Note: the PDK is modified. The flow below ran on IHP SG13G2 with a modified .lib file, in which the cells' delays, pin capacitances and power were randomly rescaled. The results are therefore not those of the original IHP SG13G2. The other PDK files (.lef, .gds, wire RC) are unchanged.

`src/rtl/audio_sample_sequencer.sv`:
```
`default_nettype none
// ============================================================================
// audio_sample_sequencer
//   Pops stereo ADC samples and pushes them to the DAC, either directly or
//   after a mono running-mean filter.
//   Rev 1.0
// ============================================================================
module audio_sample_sequencer #(
    parameter int FILT_LAT = 2,
    parameter int CNT_W    = 16
) (
    input  logic             CLOCK_50,
    input  logic             reset,
    input  logic             read_ready,
    input  logic [23:0]      readdata_left,
    input  logic [23:0]      readdata_right,
    output logic             read,
    input  logic             write_ready,
    output logic [23:0]      writedata_left,
    output logic [23:0]      writedata_right,
    output logic             write,
    output logic [23:0]      filt_in,
    output logic             filt_valid,
    input  logic [23:0]      filt_out,
    input  logic             bypass,
    output logic             busy,
    output logic [CNT_W-1:0] sample_count
);

    typedef enum logic [1:0] {
        S_IDLE = 2'd0,
        S_MIX  = 2'd1,
        S_WAIT = 2'd2,
        S_PUSH = 2'd3
    } state_t;

    localparam logic [3:0] C_WAIT_LAST = 4'(FILT_LAT - 1);

    state_t           state_q, state_d;
    logic             read_q, read_d;
    logic             write_q, write_d;
    logic             fv_q, fv_d;
    logic             busy_q, busy_d;
    logic [23:0]      fin_q, fin_d;
    logic [23:0]      wl_q, wl_d;
    logic [23:0]      wr_q, wr_d;
    logic [23:0]      l_q, l_d;
    logic [23:0]      r_q, r_d;
    logic [3:0]       cnt_q, cnt_d;
    logic [CNT_W-1:0] count_q, count_d;
    logic [24:0]      w_sum;

    // 25-bit sum keeps the carry; dropping bit 0 is a floor divide by two.
    assign w_sum = {l_q[23], l_q} + {r_q[23], r_q};

    always_ff @(posedge CLOCK_50 or posedge reset) begin
        if (reset) begin
            state_q <= S_IDLE;
            read_q  <= 1'b0;
            write_q <= 1'b0;
            fv_q    <= 1'b0;
            busy_q  <= 1'b0;
            fin_q   <= '0;
            wl_q    <= '0;
            wr_q    <= '0;
            l_q     <= '0;
            r_q     <= '0;
            cnt_q   <= '0;
            count_q <= '0;
        end else begin
            state_q <= state_d;
            read_q  <= read_d;
            write_q <= write_d;
            fv_q    <= fv_d;
            busy_q  <= busy_d;
            fin_q   <= fin_d;
            wl_q    <= wl_d;
            wr_q    <= wr_d;
            l_q     <= l_d;
            r_q     <= r_d;
            cnt_q   <= cnt_d;
            count_q <= count_d;
        end
    end

    always_comb begin
        state_d = state_q;
        read_d  = 1'b0;
        write_d = 1'b0;
        fv_d    = 1'b0;
        fin_d   = fin_q;
        wl_d    = wl_q;
        wr_d    = wr_q;
        l_d     = l_q;
        r_d     = r_q;
        cnt_d   = cnt_q;
        count_d = count_q;
        case (state_q)
            S_IDLE: begin
                if (read_ready) begin
                    l_d    = readdata_left;
                    r_d    = readdata_right;
                    read_d = 1'b1;
                    if (bypass) begin
                        wl_d    = readdata_left;
                        wr_d    = readdata_right;
                        state_d = S_PUSH;
                    end else begin
                        state_d = S_MIX;
                    end
                end
            end
            S_MIX: begin
                fin_d   = w_sum[24:1];
                fv_d    = 1'b1;
                cnt_d   = '0;
                state_d = S_WAIT;
            end
            S_WAIT: begin
                if (cnt_q == C_WAIT_LAST) begin
                    wl_d    = filt_out;
                    wr_d    = filt_out;
                    state_d = S_PUSH;
                end else begin
                    cnt_d = cnt_q + 4'd1;
                end
            end
            S_PUSH: begin
                if (write_ready) begin
                    write_d = 1'b1;
                    count_d = count_q + 1'b1;
                    state_d = S_IDLE;
                end
            end
            default: state_d = S_IDLE;
        endcase
        busy_d = (state_d != S_IDLE);
    end

    assign read            = read_q;
    assign write           = write_q;
    assign filt_valid      = fv_q;
    assign filt_in         = fin_q;
    assign writedata_left  = wl_q;
    assign writedata_right = wr_q;
    assign busy            = busy_q;
    assign sample_count    = count_q;

endmodule
`default_nettype wire
```
`config.mk`:
```
export PLATFORM = ihp-sg13g2
export DESIGN_NAME = audio_sample_sequencer
export DESIGN_NICKNAME = d
export VERILOG_FILES = /design/src/rtl/audio_sample_sequencer.sv
export SDC_FILE = /design/constraint.sdc
export NUM_CORES = 1
export LEC_CHECK = 0
export BUFFER_PORTS_ARGS = -buffer_cell sg13g2_buf_2
export CAP_MARGIN = 5
export CORE_MARGIN = 25
export CORE_UTILIZATION = 55
export DETAILED_ROUTE_END_ITERATION = 12
export LIB_FILES = /design/modified/sg13g2_stdcell_typ_1p20V_25C.lib
export PLACE_DENSITY_LB_ADDON = 0.15
export SLEW_MARGIN = 30
export SYNTH_ARGS = -nofsm -noshare
export SYNTH_HDL_FRONTEND = slang
export SYNTH_SLANG_ARGS = --single-unit
```
`constraint.sdc`:
```
create_clock -name CLOCK_50 -period 3.7 [get_ports CLOCK_50]
set_input_delay 0.37 -clock CLOCK_50 [delete_from_list [all_inputs] [get_ports CLOCK_50]]
set_output_delay 0.37 -clock CLOCK_50 [all_outputs]
set_load 0.03 [all_outputs]
```
`ihp-sg13g2_excerpts/config.mk`:
```
# From ihp-sg13g2/config.mk (excerpt)
# The design's config.mk overrides what is set with ?=.
export DONT_USE_CELLS += \
sg13g2_lgcp_1 \
sg13g2_sighold \
sg13g2_slgcp_1 \
sg13g2_dfrbp_2
export MIN_ROUTING_LAYER    ?= Metal2
export MAX_ROUTING_LAYER    ?= Metal5
```
`ihp-sg13g2_excerpts/tech.lef`:
```
# From ihp-sg13g2/lef/sg13g2_tech.lef (excerpt)
LAYER Metal2
  TYPE ROUTING ;
  DIRECTION VERTICAL ;
  PITCH 0.48 ;
  WIDTH 0.20 ;
END Metal2
LAYER Metal3
  TYPE ROUTING ;
  DIRECTION HORIZONTAL ;
  PITCH 0.42 ;
  WIDTH 0.20 ;
END Metal3
LAYER Metal4
  TYPE ROUTING ;
  DIRECTION VERTICAL ;
  PITCH 0.48 ;
  WIDTH 0.20 ;
END Metal4
LAYER Metal5
  TYPE ROUTING ;
  DIRECTION HORIZONTAL ;
  PITCH 0.42 ;
  WIDTH 0.20 ;
END Metal5
# From ihp-sg13g2/lef/sg13g2_stdcell.lef (excerpt)
SITE CoreSite
  CLASS CORE ;
  SIZE 0.48 BY 3.78 ;
END CoreSite
```
`ihp-sg13g2_excerpts/setRC.tcl`:
```
# From ihp-sg13g2/setRC.tcl (excerpt)
# Resistance in kohm and capacitance in pF, per um of wire. Final timing uses extracted values instead.
set_layer_rc -layer Metal2 -resistance 2.53519E-03 -capacitance 1.69121E-04
set_layer_rc -layer Metal3 -resistance 1.54329E-03 -capacitance 1.82832E-04
set_layer_rc -layer Metal4 -resistance 6.31424E-04 -capacitance 1.66454E-04
set_layer_rc -layer Metal5 -resistance 6.84051E-04 -capacitance 8.57431E-05
set_wire_rc -signal -resistance 2.07259E-03 -capacitance 1.73072E-04
set_wire_rc -clock -resistance 2.48603E-03 -capacitance 1.44812E-04
```
`ihp-sg13g2_excerpts/modified/cells.lib`:
```
/* modified .lib: these are not the original PDK's values */
/* An excerpt, not the whole library; the values are the modified ones that the flow read. It holds,
   for a selection of cell families, the type with the most total area after synthesis. It also
   covers part of the worst setup path after synthesis. Delay tables are given for some arcs of that
   path, cut to the rows and columns near its slews and loads. Of an arc's conditions, only those
   that set its delay on the path are kept. Further tables are examples, with their first few index
   points only. Everything else is left out. */
/* /design/modified/sg13g2_stdcell_typ_1p20V_25C.lib (modified) */
library (sg13g2_stdcell_typ_1p20V_25C) {
  delay_model : table_lookup;
  capacitive_load_unit (1,pf);
  leakage_power_unit : "1pW";
  time_unit : "1ns";
  voltage_unit : "1V";
  input_threshold_pct_fall : 50;
  input_threshold_pct_rise : 50;
  nom_voltage : 1.2;
  output_threshold_pct_fall : 50;
  output_threshold_pct_rise : 50;
  slew_lower_threshold_pct_fall : 20;
  slew_lower_threshold_pct_rise : 20;
  slew_upper_threshold_pct_fall : 80;
  slew_upper_threshold_pct_rise : 80;
  power_lut_template (POWER_7x7ds1) {
    variable_1 : input_transition_time;
    variable_2 : total_output_net_capacitance;
  }
  lu_table_template (TIMING_DELAY_7x7ds1) {
    variable_1 : input_net_transition;
    variable_2 : total_output_net_capacitance;
  }
  power_lut_template (passive_POWER_7x1ds1) {
    variable_1 : input_transition_time;
  }
  cell (sg13g2_a21oi_1) {
    area : 9.072;
    cell_leakage_power : 225.52;
    pin (Y) {
      direction : "output";
      function : "!((A1*A2)+B1)";
      internal_power () {
        related_pin : "B1";
        rise_power (POWER_7x7ds1) {
          index_1 ("0.0186, 0.0966, 0.174");
          index_2 ("0.001, 0.0234, 0.039");
          values ( \
            "0.00141106, 0.0016926, 0.00166662", \
            "0.00137366, 0.00153601, 0.00156623", \
            "0.00147055, 0.00148784, 0.00152528" \
          );
        }
      }
    }
    pin (A1) {
      direction : "input";
      capacitance : 0.00220016;
    }
    pin (A2) {
      direction : "input";
      capacitance : 0.00222613;
    }
    pin (B1) {
      direction : "input";
      capacitance : 0.00210115;
    }
  }
  cell (sg13g2_a221oi_1) {
    area : 14.5152;
    pin (Y) {
      direction : "output";
      function : "!((A1*A2)+(B1*B2)+C1)";
      timing () {
        related_pin : "B2";
        timing_sense : negative_unate;
        timing_type : combinational;
        when : "(A1 * !A2 * B1 * !C1)";
        cell_rise (TIMING_DELAY_7x7ds1) {
          index_1 ("0.0186, 0.0966, 0.174");
          index_2 ("0.001, 0.0234");
          values ( \
            "0.185691, 0.530937", \
            "0.235742, 0.584031", \
            "0.272456, 0.63031" \
          );
        }
      }
    }
    pin (A1) {
      direction : "input";
      capacitance : 0.00216558;
    }
    pin (A2) {
      direction : "input";
      capacitance : 0.0021918;
    }
    pin (B1) {
      direction : "input";
      capacitance : 0.00213491;
    }
    pin (B2) {
      direction : "input";
      capacitance : 0.00220503;
    }
    pin (C1) {
      direction : "input";
      capacitance : 0.00208481;
    }
  }
  cell (sg13g2_and2_1) {
    area : 9.072;
    cell_leakage_power : 275.22;
    pin (X) {
      direction : "output";
      function : "(A*B)";
      timing () {
        related_pin : "B";
        timing_sense : positive_unate;
        timing_type : combinational;
        cell_fall (TIMING_DELAY_7x7ds1) {
          index_1 ("0.0186, 0.0966");
          index_2 ("0.001, 0.0234");
          values ( \
            "0.115516, 0.221774", \
            "0.183048, 0.291432" \
          );
        }
      }
    }
    pin (A) {
      direction : "input";
      capacitance : 0.00211032;
    }
    pin (B) {
      direction : "input";
      capacitance : 0.00210498;
    }
  }
  cell (sg13g2_buf_1) {
    area : 7.2576;
    cell_leakage_power : 178.714;
    pin (X) {
      direction : "output";
      function : "A";
    }
    pin (A) {
      direction : "input";
      capacitance : 0.00205968;
    }
  }
  cell (sg13g2_buf_4) {
    area : 14.5152;
    pin (X) {
      direction : "output";
      function : "A";
      timing () {
        related_pin : "A";
        timing_sense : positive_unate;
        timing_type : combinational;
        cell_fall (TIMING_DELAY_7x7ds1) {
          index_1 ("0.0186, 0.0966");
          index_2 ("0.001, 0.0936");
          values ( \
            "0.0655668, 0.132978", \
            "0.104837, 0.173308" \
          );
        }
      }
    }
    pin (A) {
      direction : "input";
      capacitance : 0.00336896;
    }
  }
  cell (sg13g2_dfrbpq_1) {
    area : 48.9888;
    cell_leakage_power : 990.401;
    pin (Q) {
      direction : "output";
      function : "IQ";
      timing () {
        related_pin : "CLK";
        timing_sense : non_unate;
        timing_type : rising_edge;
        cell_fall (TIMING_DELAY_7x7ds1) {
          index_1 ("0.0186, 0.0966");
          index_2 ("0.001, 0.0234, 0.039");
          values ( \
            "0.168171, 0.227939, 0.265667", \
            "0.209164, 0.26907, 0.306947" \
          );
        }
      }
    }
    pin (CLK) {
      direction : "input";
      capacitance : 0.00196647;
      internal_power () {
        rise_power (passive_POWER_7x1ds1) {
          index_1 ("0.0186, 0.0966, 0.174");
          values ( \
            "0.0117096, 0.0113001, 0.0113281" \
          );
        }
      }
    }
    pin (D) {
      direction : "input";
      capacitance : 0.00100793;
    }
    pin (RESET_B) {
      direction : "input";
      capacitance : 0.00361153;
    }
    ff (IQ,IQN) {
      clear : "RESET_B'";
      clocked_on : "CLK";
      next_state : "D";
    }
  }
  cell (sg13g2_inv_1) {
    area : 5.4432;
    cell_leakage_power : 172.629;
    pin (Y) {
      direction : "output";
      function : "!(A)";
      timing () {
        related_pin : "A";
        timing_sense : negative_unate;
        timing_type : combinational;
        cell_rise (TIMING_DELAY_7x7ds1) {
          index_1 ("0.0186, 0.0966, 0.174");
          index_2 ("0.001, 0.0234, 0.039");
          values ( \
            "0.0312583, 0.129043, 0.194768", \
            "0.0605468, 0.193616, 0.26196", \
            "0.0751781, 0.244766, 0.32108" \
          );
        }
      }
    }
    pin (A) {
      direction : "input";
      capacitance : 0.00235131;
    }
  }
  cell (sg13g2_mux2_1) {
    area : 18.144;
    cell_leakage_power : 549.336;
    pin (X) {
      direction : "output";
      function : "(!S*A0)+(S*A1)";
      timing () {
        related_pin : "A0";
        timing_sense : positive_unate;
        timing_type : combinational;
        cell_rise (TIMING_DELAY_7x7ds1) {
          index_1 ("0.0186, 0.0966, 0.174");
          index_2 ("0.001, 0.0234");
          values ( \
            "0.146193, 0.276873", \
            "0.21191, 0.343205", \
            "0.256629, 0.389577" \
          );
        }
      }
      internal_power () {
        related_pin : "S";
        rise_power (POWER_7x7ds1) {
          index_1 ("0.0186, 0.0966");
          index_2 ("0.001, 0.0234");
          values ( \
            "0.00662604, 0.00690388", \
            "0.00655936, 0.00682311" \
          );
        }
      }
    }
    pin (A0) {
      direction : "input";
      capacitance : 0.00241908;
    }
    pin (A1) {
      direction : "input";
      capacitance : 0.00250961;
    }
    pin (S) {
      direction : "input";
      capacitance : 0.00439377;
    }
  }
  cell (sg13g2_nand2_1) {
    area : 7.2576;
    cell_leakage_power : 159.241;
    pin (Y) {
      direction : "output";
      function : "!(A*B)";
    }
    pin (A) {
      direction : "input";
      capacitance : 0.00279935;
    }
    pin (B) {
      direction : "input";
      capacitance : 0.00288878;
    }
  }
  cell (sg13g2_nand3_1) {
    area : 9.072;
    pin (Y) {
      direction : "output";
      function : "!(A*B*C)";
      timing () {
        related_pin : "A";
        timing_sense : negative_unate;
        timing_type : combinational;
        cell_fall (TIMING_DELAY_7x7ds1) {
          index_1 ("0.174, 0.3294");
          index_2 ("0.001, 0.0234");
          values ( \
            "0.101904, 0.300272", \
            "0.128694, 0.370336" \
          );
        }
      }
    }
    pin (A) {
      direction : "input";
      capacitance : 0.00279338;
    }
    pin (B) {
      direction : "input";
      capacitance : 0.00291921;
    }
    pin (C) {
      direction : "input";
      capacitance : 0.00288979;
    }
  }
  cell (sg13g2_nor2_1) {
    area : 7.2576;
    cell_leakage_power : 110.288;
    pin (Y) {
      direction : "output";
      function : "!(A+B)";
    }
    pin (A) {
      direction : "input";
      capacitance : 0.00215888;
    }
    pin (B) {
      direction : "input";
      capacitance : 0.00207253;
    }
  }
  cell (sg13g2_nor3_2) {
    area : 16.3296;
    pin (Y) {
      direction : "output";
      function : "!(A+B+C)";
      timing () {
        related_pin : "B";
        timing_sense : negative_unate;
        timing_type : combinational;
        cell_fall (TIMING_DELAY_7x7ds1) {
          index_1 ("0.0966, 0.174, 0.3294");
          index_2 ("0.001, 0.0468");
          values ( \
            "0.0561933, 0.133464", \
            "0.0721824, 0.171398", \
            "0.0934849, 0.228715" \
          );
        }
      }
    }
    pin (A) {
      direction : "input";
      capacitance : 0.00408938;
    }
    pin (B) {
      direction : "input";
      capacitance : 0.00408378;
    }
    pin (C) {
      direction : "input";
      capacitance : 0.00395601;
    }
  }
  cell (sg13g2_o21ai_1) {
    area : 9.072;
    cell_leakage_power : 182.362;
    pin (Y) {
      direction : "output";
      function : "!((A1+A2)*B1)";
      timing () {
        related_pin : "A1";
        timing_sense : negative_unate;
        timing_type : combinational;
        cell_rise (TIMING_DELAY_7x7ds1) {
          index_1 ("0.0966, 0.174");
          index_2 ("0.001, 0.0234, 0.039");
          values ( \
            "0.156371, 0.419892, 0.596422", \
            "0.18677, 0.465375, 0.64255" \
          );
        }
      }
    }
    pin (A1) {
      direction : "input";
      capacitance : 0.0030344;
    }
    pin (A2) {
      direction : "input";
      capacitance : 0.00300654;
    }
    pin (B1) {
      direction : "input";
      capacitance : 0.00288867;
    }
  }
  cell (sg13g2_or2_1) {
    area : 9.072;
    cell_leakage_power : 174.64;
    pin (X) {
      direction : "output";
      function : "(A+B)";
      timing () {
        related_pin : "A";
        timing_sense : positive_unate;
        timing_type : combinational;
        cell_fall (TIMING_DELAY_7x7ds1) {
          index_1 ("0.0186, 0.0966");
          index_2 ("0.001, 0.0234, 0.039");
          values ( \
            "0.0899465, 0.152655, 0.187602", \
            "0.118425, 0.181931, 0.216909" \
          );
        }
      }
    }
    pin (A) {
      direction : "input";
      capacitance : 0.00165406;
    }
    pin (B) {
      direction : "input";
      capacitance : 0.00153907;
    }
  }
  cell (sg13g2_xnor2_1) {
    area : 14.5152;
    cell_leakage_power : 395.377;
    pin (Y) {
      direction : "output";
      function : "!(A^B)";
    }
    pin (A) {
      direction : "input";
      capacitance : 0.0047223;
    }
    pin (B) {
      direction : "input";
      capacitance : 0.00427418;
    }
  }
  cell (sg13g2_xor2_1) {
    area : 14.5152;
    pin (X) {
      direction : "output";
      function : "(A^B)";
      timing () {
        related_pin : "B";
        timing_sense : non_unate;
        timing_type : combinational;
        cell_fall (TIMING_DELAY_7x7ds1) {
          index_1 ("0.0966, 0.174, 0.3294");
          index_2 ("0.001, 0.0234");
          values ( \
            "0.075938, 0.195504", \
            "0.0962848, 0.236668", \
            "0.124389, 0.301613" \
          );
        }
      }
    }
    pin (A) {
      direction : "input";
      capacitance : 0.00482603;
    }
    pin (B) {
      direction : "input";
      capacitance : 0.00431391;
    }
  }
}
```
The following results are with the modified .lib, not the original.
[Word-level counts from Yosys, hierarchy flattened]
Cells that the tools add are included.
Storage, ports and cells
  memories kept: 0
  memory bits (writable): 0
  word-level logic and storage cells: 50
  memory bits (read-only): 0
  input bits: 77
  flip-flop bits (word level): 146
  latch bits: 0
  output and inout bits: 92
Cells by class
  mux-type cells: 19
  multiply operators: 0
  reductions and logical operators: 8
  divide/modulo/power cells: 0
  bitwise logic cells: 0
  eq/ne operators: 8
  magnitude comparators: 0
  shift operators: 0
  add/subtract/negate cells: 3
Operators with widths (count)
  $mux W24: 5
  $pmux W24 S2: 2
  $add A24 B24 Y25: 1
  $add A16 B1 Y16 const B: 1
  $mux W2: 4
  $ne A2 B2 Y1 const B: 4
  $pmux W2 S4: 1
  $pmux W4 S2: 1
  $reduce_and A2 Y1: 3
  $reduce_bool A2 Y1: 3
  $mux W1: 5
  $add A4 B1 Y4 const B: 1
  $eq A2 B2 Y1 const B: 2
  $eq A4 B1 Y1 const B: 1
  $mux W4: 1
  $reduce_and A4 Y1: 1
  $eq A2 B1 Y1 const B: 1
  $logic_not A2 Y1: 1

[Depth between registers and ports, before layout]
  depth after elaboration: 4
  gate-level depth with buffers: 13
  mapped depth without buffers: 11

[Least setup slack after synthesis]
OpenSTA, ideal clock, no wires.
  path type: register -> register
  start point: register r_q[2]
  end point: register fin_q[20] (netlist: filt_in[20])
  path buffers: 1
  period minus slack after synthesis: 2.653 ns
  arrival time: 2.501 ns
  path slack: 1.047 ns
  data required time: 3.548 ns
  cell stages (with the launch flop): 13
  setup time: 0.152 ns
  cell sequence: dfrbpq_1 or2_1 buf_4 and2_1 a221oi_1 a21oi_2 o21ai_1 nand3_1 a221oi_1 nor3_2 a221oi_1 xor2_1 o21ai_1
Between the ends
  cells in the longest elaborated chain, start to end: 1
RTL lines
  start, declared: RTL line 48  | logic [23:0] r_q, r_d;
  start signal, assigned: RTL line 80  | r_q <= r_d;
  $add A24 B24 Y25: RTL line 54  | assign w_sum = {l_q[23], l_q} + {r_q[23], r_q};
  end signal, assigned: RTL line 76  | fin_q <= fin_d;
  end, declared: RTL line 44  | logic [23:0] fin_q, fin_d;
Every way passes these cells.
A chain may end at the register's enable or synchronous reset.

[Worst setup path in the final report]
  start point: register r_q[2]
  end point: register fin_q[16] (netlist: filt_in[16])
Same word-level chain as after synthesis.

[Use of the excerpt's cells after synthesis]
Cells by type
  dfrbpq_1: count 146, area 7152.4 um^2
  a21oi_1: count 109, area 988.8 um^2
  mux2_1: count 47, area 852.8 um^2
  nor2_1: count 83, area 602.4 um^2
  xnor2_1: count 40, area 580.6 um^2
  o21ai_1: count 48, area 435.5 um^2
  nand2_1: count 57, area 413.7 um^2
  xor2_1: count 20, area 290.3 um^2
  and2_1: count 30, area 272.2 um^2
  buf_1: count 32, area 232.2 um^2
  nand3_1: count 17, area 154.2 um^2
  inv_1: count 20, area 108.9 um^2
  a221oi_1: count 6, area 87.1 um^2
  buf_4: count 6, area 87.1 um^2
  or2_1: count 6, area 54.4 um^2
  nor3_2: count 1, area 16.3 um^2
  types not in the excerpt (15): count 44, area 504.2 um^2
  all cells: count 712, area 12833.1 um^2

[Slew, load and delay along the worst setup path after synthesis]
OpenSTA, ideal clock, no wires.
Launch
  path type: register -> register
  launch clock arrival: 0.0000 ns
Arc by arc
  dfrbpq_1: timing arc CLK to Q, edges rise to fall, input transition 0.0000 ns, output load 0.0137 pF, cell delay 0.1922 ns, arrival at the output 0.1922 ns
  or2_1: timing arc A to X, edges fall to fall, input transition 0.0554 ns, output load 0.0032 pF, cell delay 0.1096 ns, arrival at the output 0.3018 ns
  buf_4: timing arc A to X, edges fall to fall, input transition 0.0284 ns, output load 0.0076 pF, cell delay 0.0753 ns, arrival at the output 0.3772 ns
  and2_1: timing arc B to X, edges fall to fall, input transition 0.0227 ns, output load 0.0022 pF, cell delay 0.1245 ns, arrival at the output 0.5017 ns
  a221oi_1: timing arc B2 to Y, edges fall to rise, input transition 0.0363 ns, output load 0.0112 pF, cell delay 0.3539 ns, arrival at the output 0.8556 ns
  a21oi_2: timing arc A2 to Y, edges rise to fall, input transition 0.3583 ns, output load 0.0072 pF, cell delay 0.2337 ns, arrival at the output 1.0893 ns
  o21ai_1: timing arc A1 to Y, edges fall to rise, input transition 0.1402 ns, output load 0.0085 pF, cell delay 0.2644 ns, arrival at the output 1.3537 ns
  nand3_1: timing arc A to Y, edges rise to fall, input transition 0.2164 ns, output load 0.0049 pF, cell delay 0.1458 ns, arrival at the output 1.4995 ns
  a221oi_1: timing arc B1 to Y, edges fall to rise, input transition 0.1151 ns, output load 0.0084 pF, cell delay 0.3361 ns, arrival at the output 1.8356 ns
  nor3_2: timing arc B to Y, edges rise to fall, input transition 0.3090 ns, output load 0.0097 pF, cell delay 0.1154 ns, arrival at the output 1.9510 ns
  a221oi_1: timing arc A2 to Y, edges fall to rise, input transition 0.0810 ns, output load 0.0044 pF, cell delay 0.2995 ns, arrival at the output 2.2506 ns
  xor2_1: timing arc B to X, edges rise to fall, input transition 0.2180 ns, output load 0.0028 pF, cell delay 0.1166 ns, arrival at the output 2.3672 ns
  o21ai_1: timing arc A2 to Y, edges fall to rise, input transition 0.0796 ns, output load 0.0010 pF, cell delay 0.1336 ns, arrival at the output 2.5008 ns
At the end point
  arrival time: 2.5008 ns
  data required time: 3.5480 ns
  path slack: 1.0472 ns

The following results are with the modified .lib, not the original.
==> flow_summary.toml <==
[outcome]
status = "finished with violations"
failed_checks = "fanout limit"

[synthesis]
ys.flop_type = "dfrbpq_1"
yosys.area_share.simple = 0.1411
synthTopCellsByArea = "dfrbpq_1 56%, a21oi_1 7.7%, mux2_1 6.6%, nor2_1 4.7%, xnor2_1 4.5%"
yosysTopAreaCell = "dfrbpq_1"
avgSynthCellArea_um2 = 18.02
synth_compound_area_frac = 0.1294
syn-cell-area_um2 = 12830
yosysSeqAreaShare = 0.5573
synth-xor-area-share = 0.06786
synth_cell_types = 31
ys_ff_latch = 146
syn_nets = 789
synth_mux_area_frac = 0.06801
syn_inst = 712
yosys_warnings = 1
netlist.area_leader.share = 0.5573
synth_comb_area_leader = "simple AND/OR/NAND/NOR gates"

[global_route]
grt_pass1_vias = 6010
grt_pass1_wl_um = 41620
grt.total_usage = 0.08716
grt_max_degree = 17
antenna_found_initial = 0
overflow = 0

[power_and_ir_drop]
ir_drop_uv = 5760
p_sw_frac = 0.3121
p_leak_nw = 1120
powerDensity_nw_per_um2 = 460.7
switchingPower_w = 0.002308
comb_power_share = 0.312
clkPwrFrac = 0.198
p_int_w = 0.005085
p_seq_frac = 0.490

[detailed_routing]
routedWlPerCell_um = 28.12
vias_per_cell = 5.962
route.detailed.drc = 0
drt_pass1_iterations = 4
vias = 5741
initialDrtViolationCount = 301
routedLengthmetal2_um = 14020
wl_metal3_um = 12430
metal4WireLength_um = 636
drtAntennaViolNets = 0
routed_wl_um = 27080

[floorplanning]
die_area_um2 = 41110
fp.dieH_um = 202.8
die_w_um = 202.8
initial_core_util = 0.5578
core_um2 = 23010
rows = 40
tapCellCount = 0
io_pins = 169

[critical_path]
rr_endpoint = "filt_in[16]$_DFFE_PP0P_"
required_ps = 3930
rr_worst_depth = 11
path_max_fanout = 5
cp-start-kind = "flip-flop"
criticalPathCategory = "flip-flop to flip-flop"
reg2reg_slack_ps = 410
regToRegStartpoint = "r_q[2]$_DFFE_PP0P_"
end_kind = "flip-flop"
critPathArrivalTime_ps = 3520

[timing]
drv_slew = 0
rsz0062_at_grt = "no"
setup_tns_ps = 0
worstMarginPinSlew_ps = 505.0
hold_viol = 0
fin_crit_sh = 0.8879
slew_headroom = 0.7986
period_needed_ps = 3285
fin_skew_ps = 4.826
fmax_ghz = 0.3044
drv_fanout = 1
setup_viol = 0

[clocking]
clk_path_buf_depth = 3
cts_tree = "done"
cts_root_buffer = "buf_8"
cts_buffers = 49
cts.hold.buffers_added = 0
clk_latency_ps = 380
cts-resized-gates = 0
cts_sinks = 146
h-tree-depth = 5
cts.clk_slew.worst_paths_ps = 20
cts_setup_buffers = 0

[hold_path]
hold_class = "input pin to flip-flop"
min-delay-start = "read_ready"
min_to = "state_q[1]$_DFF_PP0_"
min_delay_path_depth = 3

[finish]
final_layout_size_suffix_gt1_frac = 0.2336
nets = 1028
fillCellCount = 1084
num_antenna_cells = 0
multi_input_area_um2 = 5215
regArea_um2 = 7152
finalInstanceArea_um2 = 16050
area_growth_pct = 25.04

[place]
dp_hpwl_um = 21480
portBuffers = 168
place_area_um2 = 14440
gp_congestion = 0.5819

[run]
drv_cap = 0
## placed cells by master, fill, tap and decap left out, types with 30 or more instances in the layout
master	instances
buf_1	71
buf_2	171
and2_1	30
xnor2_1	40
nand2_1	57
a21oi_1	109
buf_8	33
dfrbpq_1	146
o21ai_1	48
nor2_1	83
mux2_1	47
## critical path: stages, from the launching register on
cell	delay [ps]
dfrbpq_1	220
or2_1	140
and2_1	150
a221oi_1	480
a21oi_2	290
o21ai_1	370
nand3_1	340
o21ai_1	430
a21oi_2	220
o21ai_1	230
xnor2_1	150
o21ai_1	110
## layout make-up
class | count | share of cell area
Sequential cell | 146 | 0.4457
Timing Repair Buffer | 228 | 0.1225
Inverter | 20 | 0.006784
Clock buffer | 63 | 0.1001
Multi-Input combinational cell | 506 | 0.3250
## state kept, by name, indices dropped and copies added (netlist names), 2 cells and up
signal and count:
writedata_left 24, sample_count 16, l_q 24, r_q 24
cnt_q 4, filt_in 24, state_q 2, writedata_right 24
## cells by family after synthesis
kind of cell           after synthesis
XOR/XNOR                            60
AND/OR/NAND/NOR                    223
AO/OA/AOI/OAI                      175
flip-flops                         146
buffers and inverters               60
multiplexers                        48
## synth_stat cells (all sizes together) (12+ instances only)
cell type	instances
dfrbpq	146
nor2	83
mux2	48
buf	39
xor2	20
a21oi	112
nand2	57
o21ai	48
and2	30
nand3	17
inv	20
nor3	12
xnor2	40
## power groups by stage
| stage | logic (W) | registers, W | clock network [W] |
|---|---|---|---|
| 6_report | 0.00231 | 0.00362 | 0.00146 |
| 5_1_grt | 0.00259 | 0.00369 | 0.00155 |
| 4_1_cts | 0.00233 | 0.00363 | 0.00147 |
| 3_5_place_dp | 0.00232 | 0.00363 | 0 |
| 3_3_place_gp | 0.00225 | 0.00360 | 0 |
| 2_1_floorplan | 0.00125 | 0.00393 | 0 |
## stage by stage
step | total power (W) | instances | worst slack, ps | utilization | hold slack (ps)
2_1_floorplan | 0.005185 | 712 | 374.5 | - | 335.1
6_report | 0.007393 | 963 | 414.9 | 0.6975 | 248.7
4_1_cts | 0.007432 | 963 | 365.5 | 0.6975 | 234.9
3_5_place_dp | 0.005952 | 900 | 360.7 | 0.6277 | 298.6
5_1_grt | 0.007834 | 963 | 38.51 | 0.6975 | 251.2
3_3_place_gp | 0.005850 | 900 | 573.7 | 0.6277 | 291.7
## layer usage
layer   vias up  GRT usage  part of all wire
Metal2     2604     0.2121              0.52
Metal4        0   0.001056             0.023
Metal5        -          0                 0
Metal3       99     0.1428              0.46
Metal1     3038          -                 -
## worst max-delay path by stage
| stage | endpoint | slack, ps | cells after the start | from |
|---|---|---|---|---|
| global route | filt_in[16]$_DFFE_PP0P_ | 40 | 11 | l_q[1]$_DFFE_PP0P_ |
| global placement | filt_in[16]$_DFFE_PP0P_ | 570 | 11 | r_q[2]$_DFFE_PP0P_ |
| finish | filt_in[16]$_DFFE_PP0P_ | 410 | 11 | r_q[2]$_DFFE_PP0P_ |
| CTS | filt_in[16]$_DFFE_PP0P_ | 370 | 11 | r_q[2]$_DFFE_PP0P_ |
| floorplan | busy$_DFF_PP0_ | 370 | 1 | reset |
| detailed placement | filt_in[16]$_DFFE_PP0P_ | 360 | 11 | r_q[2]$_DFFE_PP0P_ |
Power figures use the tool's default switching activity.
